--- src/rtl/npc_pkg.sv ---
// Shared definitions for the next-PC unit: PC select encoding, PC increment, clog2.
package npc_pkg;

    typedef enum logic [2:0] {
        SEL_SEQ  = 3'd0,
        SEL_BR   = 3'd1,
        SEL_CALL = 3'd2,
        SEL_RET  = 3'd3,
        SEL_HOLD = 3'd4
    } pc_sel_e;

    localparam int unsigned PC_INC = 4;

    // Ceiling log2 for sizing pointers and counters (clog2(1) = 0).
    function automatic int unsigned clog2(input int unsigned n);
        int unsigned r;
        int unsigned v;
        r = 0;
        v = (n > 0) ? n - 1 : 0;
        while (v > 0) begin
            r = r + 1;
            v = v >> 1;
        end
        return r;
    endfunction

endpackage

--- src/rtl/ras_stack.sv ---
// Circular return-address stack: the write pointer marks the next free slot and the
// top of stack is the slot just below it. When the stack is full a push overwrites
// the oldest entry. ovf/unf are single-cycle event strobes for the cycle in which the
// corresponding push/pop/replace request is applied.
module ras_stack
    import npc_pkg::*;
#(
    parameter int unsigned W         = 32,
    parameter int unsigned RAS_DEPTH = 4
) (
    input  logic                        clk,
    input  logic                        rst,
    input  logic                        push,
    input  logic                        pop,
    input  logic                        replace,
    input  logic [W-1:0]                din,
    output logic [W-1:0]                top,
    output logic [clog2(RAS_DEPTH):0]   count,
    output logic                        ovf,
    output logic                        unf
);

    localparam int unsigned PW = clog2(RAS_DEPTH);
    localparam int unsigned CW = PW + 1;

    logic [W-1:0]  entry_q [RAS_DEPTH];
    logic [W-1:0]  entry_d [RAS_DEPTH];
    logic [PW-1:0] wp_q, wp_d;
    logic [CW-1:0] count_q, count_d;
    logic [PW-1:0] top_idx;
    logic          empty;
    logic          full;

    assign top_idx = wp_q - PW'(1);
    assign empty   = (count_q == CW'(0));
    assign full    = (count_q == CW'(RAS_DEPTH));
    assign top     = entry_q[top_idx];
    assign count   = count_q;

    // Next-state for entries, pointer and count, plus overflow/underflow events.
    always_comb begin
        entry_d = entry_q;
        wp_d    = wp_q;
        count_d = count_q;
        ovf     = 1'b0;
        unf     = 1'b0;
        if (replace) begin
            if (empty) begin
                // Nothing to return to: behaves as a push and flags the underflow.
                entry_d[wp_q] = din;
                wp_d          = wp_q + PW'(1);
                count_d       = count_q + CW'(1);
                unf           = 1'b1;
            end else begin
                entry_d[top_idx] = din;
            end
        end else if (push) begin
            entry_d[wp_q] = din;
            wp_d          = wp_q + PW'(1);
            if (full) begin
                ovf = 1'b1;
            end else begin
                count_d = count_q + CW'(1);
            end
        end else if (pop) begin
            if (empty) begin
                unf = 1'b1;
            end else begin
                wp_d    = wp_q - PW'(1);
                count_d = count_q - CW'(1);
            end
        end
    end

    // Stack state registers with synchronous reset.
    always_ff @(posedge clk) begin
        if (rst) begin
            for (int i = 0; i < int'(RAS_DEPTH); i++) begin
                entry_q[i] <= '0;
            end
            wp_q    <= '0;
            count_q <= '0;
        end else begin
            entry_q <= entry_d;
            wp_q    <= wp_d;
            count_q <= count_d;
        end
    end

endmodule

--- src/rtl/next_pc_unit.sv ---
// Next-PC generator: priority mux over hold/return/call/branch/sequential with a
// return-address stack. Build option NPC_RAS_ERR_EN adds a sticky RAS error flag;
// without it ras_err is tied low.
module next_pc_unit
    import npc_pkg::*;
#(
    parameter int unsigned   W            = 32,
    parameter int unsigned   RAS_DEPTH    = 4,
    parameter logic [W-1:0]  RESET_VECTOR = '0
) (
    input  logic                        clk,
    input  logic                        reset_synchronous,
    input  logic                        stall,
    input  logic [W-1:0]                pc_current,
    input  logic                        branch_taken,
    input  logic [W-1:0]                branch_target,
    input  logic                        is_call,
    input  logic                        is_ret,
    output logic [W-1:0]                pc_next,
    output logic [clog2(RAS_DEPTH):0]   ras_count,
    output logic                        ras_empty,
    output logic                        ras_full,
    output logic                        ras_err
);

    localparam int unsigned CW = clog2(RAS_DEPTH) + 1;

    pc_sel_e       sel;
    logic [W-1:0]  pc_inc;
    logic [W-1:0]  tgt_aligned;
    logic [W-1:0]  ras_top;
    logic          ras_go;
    logic          ras_push;
    logic          ras_pop;
    logic          ras_replace;
    logic          ras_ovf;
    logic          ras_unf;
    logic          tgt_lsb_unused;

    // Targets are word aligned; the low bits of branch_target are dropped.
    assign pc_inc         = pc_current + W'(PC_INC);
    assign tgt_aligned    = {branch_target[W-1:2], 2'b00};
    assign tgt_lsb_unused = ^branch_target[1:0];

    // Stack requests only when neither stalled nor in reset.
    assign ras_go      = ~reset_synchronous & ~stall;
    assign ras_push    = ras_go & is_call & ~is_ret;
    assign ras_pop     = ras_go & is_ret & ~is_call;
    assign ras_replace = ras_go & is_call & is_ret;

    // Select priority: stall > ret > call > branch > sequential.
    always_comb begin
        sel = SEL_SEQ;
        if (stall) begin
            sel = SEL_HOLD;
        end else if (is_ret) begin
            sel = SEL_RET;
        end else if (is_call) begin
            sel = SEL_CALL;
        end else if (branch_taken) begin
            sel = SEL_BR;
        end
    end

    // Next-PC mux; an empty stack on return falls through to pc+4.
    always_comb begin
        pc_next = pc_inc;
        if (reset_synchronous) begin
            pc_next = RESET_VECTOR;
        end else begin
            unique case (sel)
                SEL_HOLD: pc_next = pc_current;
                SEL_RET:  pc_next = ras_empty ? pc_inc : ras_top;
                SEL_CALL: pc_next = tgt_aligned;
                SEL_BR:   pc_next = tgt_aligned;
                default:  pc_next = pc_inc;
            endcase
        end
    end

    ras_stack #(
        .W         (W),
        .RAS_DEPTH (RAS_DEPTH)
    ) u_ras (
        .clk     (clk),
        .rst     (reset_synchronous),
        .push    (ras_push),
        .pop     (ras_pop),
        .replace (ras_replace),
        .din     (pc_inc),
        .top     (ras_top),
        .count   (ras_count),
        .ovf     (ras_ovf),
        .unf     (ras_unf)
    );

    assign ras_empty = (ras_count == CW'(0));
    assign ras_full  = (ras_count == CW'(RAS_DEPTH));

`ifdef NPC_RAS_ERR_EN
    logic err_q, err_d;

    // Sticky error: any overflow or underflow holds the flag until reset.
    always_comb begin
        err_d = err_q | ras_ovf | ras_unf;
    end

    // Error flag register.
    always_ff @(posedge clk) begin
        if (reset_synchronous) begin
            err_q <= 1'b0;
        end else begin
            err_q <= err_d;
        end
    end

    assign ras_err = err_q;
`else
    logic err_unused;

    assign err_unused = ras_ovf | ras_unf;
    assign ras_err    = 1'b0;
`endif

endmodule

--- config.mk ---
export PLATFORM = ihp-sg13g2
export DESIGN_NAME = next_pc_unit
export DESIGN_NICKNAME = d
export VERILOG_FILES = /design/src/rtl/npc_pkg.sv /design/src/rtl/ras_stack.sv /design/src/rtl/next_pc_unit.sv
export SDC_FILE = /design/constraint.sdc
export NUM_CORES = 1
export LEC_CHECK = 0
export BUFFER_PORTS_ARGS = -buffer_cell sg13g2_buf_4
export CAP_MARGIN = 10
export CORE_ASPECT_RATIO = 1.25
export CORE_MARGIN = 20
export CORE_UTILIZATION = 64
export CTS_CLUSTER_DIAMETER = 120
export CTS_CLUSTER_SIZE = 4
export DETAILED_ROUTE_END_ITERATION = 6
export GPL_TIMING_DRIVEN = 0
export PLACE_DENSITY_LB_ADDON = 0.08
export SLEW_MARGIN = 20
export SYNTH_ARGS = -nofsm -noshare
export SYNTH_HDL_FRONTEND = slang
export SYNTH_SLANG_ARGS = --single-unit
--- constraint.sdc ---
create_clock -name clk -period 3.9 [get_ports clk]
set_input_delay 0.39 -clock clk [delete_from_list [all_inputs] [get_ports clk]]
set_output_delay 0.39 -clock clk [all_outputs]
set_load 0.005 [all_outputs]
==> metrics <==
outcome complete, but fails checks; failing checks max-fanout violations; hold buffers post-CTS 0; final wirelength 46.5 mm; root buffer cell buf_8; most frequent cells in the layout 244 x nor2_1, 140 x buf_1, 133 x dfrbpq_1, 133 x tiehi, 109 x nor3_1; Slew Viols, Final 0; RD Place Congestion 0.517; CP Class primary input to output pin; antenna violations before repair 0; commonest non-fill, non-tap cell in the layout nor2_1; reg2reg start u_ras.count[0]; fin crit share 73.2%; DRC violations left 0; post-synthesis cell type count 36; cell chain of the critical path buf_4 -> buf_1 -> and4_1 -> buf_2 -> and4_1 -> buf_2 -> buf_2 -> buf_1 -> nand3_1 -> xnor2_1 -> nor3_1 -> nor3_1 -> buf_4; hold endpoint u_ras.entry_q[64]; post-synthesis sequential area ratio 42.8%; Worst R2R End u_ras.entry_q[51]; Metal2 Wirelength 20.1 mm; via count 9427; max-fanout violation count 1; Warnings, synthesis 1; vias per cell 7.01; P per Cell Area 210 mW/mm^2; Crit Path Max Fanout 8; CTS tree done; TritonRoute pass-1 iters 5; vias in the first global route 8854; Main synth FF type dfrbpq_1; port bufs 95; width of the die between 150 and 200 um; Clock Sinks ~130; P&R area growth vs syn 28.8%; Routed WL per cell about 35 um; Max Cap Violations 0; Metal3 wire len 18.6 mm; H-tree levels 5; gr usage total 16.5%; Worst path most repeated cell buf_2; cells on worst reg2reg path 13; clk buf depth 3; total CTS buffers 49; postcts setup bufs 0; Final Hold Fails 0; final setup TNS 0 ns; HPWL after DPL 34.1 mm; WL Metal4 7.33 mm; Initial Util 66.6%; post_cts resized 0; Congestion Overflow GR 0; final setup fails 0; Worst Setup Start Kind primary input; Rows 44; nets around 1400; initial DRC count ~1100; Clock transition at path regs 0.02 ns; largest net degree at the start of global routing 17; Critical Path Slowest Stage Cell xnor2_1; clock latency at the later pin of the worst-skew pair between 0.3 and 0.4 ns; hold path start pc_current[0]; type of the tightest min-delay check primary input to flip-flop; share of cells above drive strength 1 13.7%; Hold Path Depth 3; simple-gate portion of the synthesized area 27.9%; Die Span Y roughly 210 um; die area 0.0378 mm^2; leakage power 0.352 uW; Cell Area, Synth 0.0152 mm^2; Peak VDD IR about 7.2 mV; relative slew slack between 80% and 90%; Final ANT Viol Nets 0; post-synthesis area per instance 15.3 um^2; Well Taps 0; Setup crit end kind output pin; Mapped Cells 992; RSZ-0062 raised after global routing false; antenna cells 0; max incr delay on CP 0.26 ns; maximum clock rate around 350 MHz; Compound-Gate Fraction of Synth Area 10.7%; flops & latches, synth 133; largest family of logic cells by synthesized area simple AND/OR/NAND/NOR gates; first-pass GRT wire length 68.9 mm; slack of the critical path 1.04 ns; final worst path period need between 2 and 3 ns; area of the core 0.0228 mm^2; Setup Skew 0.00951 ns; mux cell area share after synthesis 8.22%; Worst EP required 3.51 ns; worst slack at placement 1.14 ns; I/O pin cnt 108; Worst-Margin Slew between 0.4 and 0.5 ns; flop-to-flop setup slack between 1.5 and 2 ns; CP Data Arrival Time 2.47 ns; XOR/XNOR Fraction of Synth Area 3.34%
==> metal layers <==
metal,part of all wire [%],up-vias,track usage [%]
Metal4,16,63,3.26
Metal5,0.99,-,0
Metal1,-,4136,-
Metal2,43,4269,41.3
Metal3,40,959,23.6
==> registers in the layout, indices dropped and copies added, names as in the netlist <==
register,count
u_ras.wp_q,2
u_ras.count,3
u_ras.entry_q,128
==> cell families (layout without fill, tap and decap cells) <==
family | after synthesis | after routing
other cells | 2 | 134
buf+inv | 124 | 344
compound gates | 153 | 153
xor+xnor | 35 | 35
flops | 133 | 133
simple gates | 508 | 508
mux | 37 | 37
==> synthesized netlist by cell type, types with 2 or more instances <==
library cell	instances	area share [%]
mux2_1	8	0.95
dfrbpq_1	133	43
o21ai_1	41	2.4
nand2b_1	8	0.48
a22oi_1	33	2.4
a21o_1	6	0.50
inv_1	26	0.93
nand3_1	22	1.3
and2_1	33	2.0
and4_1	7	0.67
and3_1	5	0.42
nor2_1	244	12
nor4_2	5	0.72
nor3_1	109	6.5
a21oi_2	2	0.19
a21oi_1	43	2.6
xnor2_1	23	2.2
nor2b_1	5	0.30
a221oi_1	28	2.7
nand2_1	49	2.3
xor2_1	12	1.1
buf_1	69	3.3
buf_4	5	0.48
or3_1	2	0.17
mux4_1	29	7.3
buf_2	15	0.89
buf_8	8	1.2
nor2_2	2	0.14
nand4_1	13	0.93
==> critical path, delay by kind of cell <==
family / cells / cell delay [ns]
xor+xnor: 1 / 0.26
buf+inv: 7 / 1.01
simple gates: 5 / 0.81
==> final cells by class <==
class | instances | area, um^2
Fill cell | 815 | 3230
Buffer | 97 | 898
Inverter | 27 | 149
Tie cell | 134 | 973
Clock inverter | 5 | 27.2
Multi-Input combinational cell | 733 | 7640
Sequential cell | 133 | 6520
Timing Repair Buffer | 166 | 1890
Clock buffer | 49 | 1500
==> worst max-delay path by stage <==
| stage | cells after the start | to | startpoint | slack [ns] |
|---|---|---|---|---|
| floorplan | 9 | pc_next[31] | pc_current[19] | 1.95 |
| global placement | 10 | pc_next[31] | pc_current[21] | 1.45 |
| detailed placement | 13 | pc_next[13] | pc_current[2] | 1.14 |
| CTS | 13 | pc_next[23] | pc_current[2] | 1.09 |
| global route | 13 | pc_next[13] | pc_current[2] | 0.92 |
| finish | 13 | pc_next[23] | pc_current[2] | 1.04 |
==> power breakdown <==
group	internal [uW]	total, uW	switching, uW
sequential	1890	1910	13.8
combinational	199	440	242
clock	1220	1760	541
total	3310	4110	797
==> through the flow <==
stage | cells | hold slack [ns] | cell area [um^2] | total power (uW) | utilization [%]
final | 1344 | 0.212 | 19600 | 4110 | 85.8
after global routing | 1344 | 0.194 | 19600 | 4190 | 85.8
after CTS | 1344 | 0.191 | 19600 | 4080 | 85.8
after detailed placement | 1290 | 0.289 | 18100 | 2340 | 79.1
after global placement | 1219 | 0.279 | 17600 | 2320 | 76.9
after floorplan | 1124 | 0.266 | 16200 | 2170 | -
No activity file was read; power rests on OpenSTA's default activity.
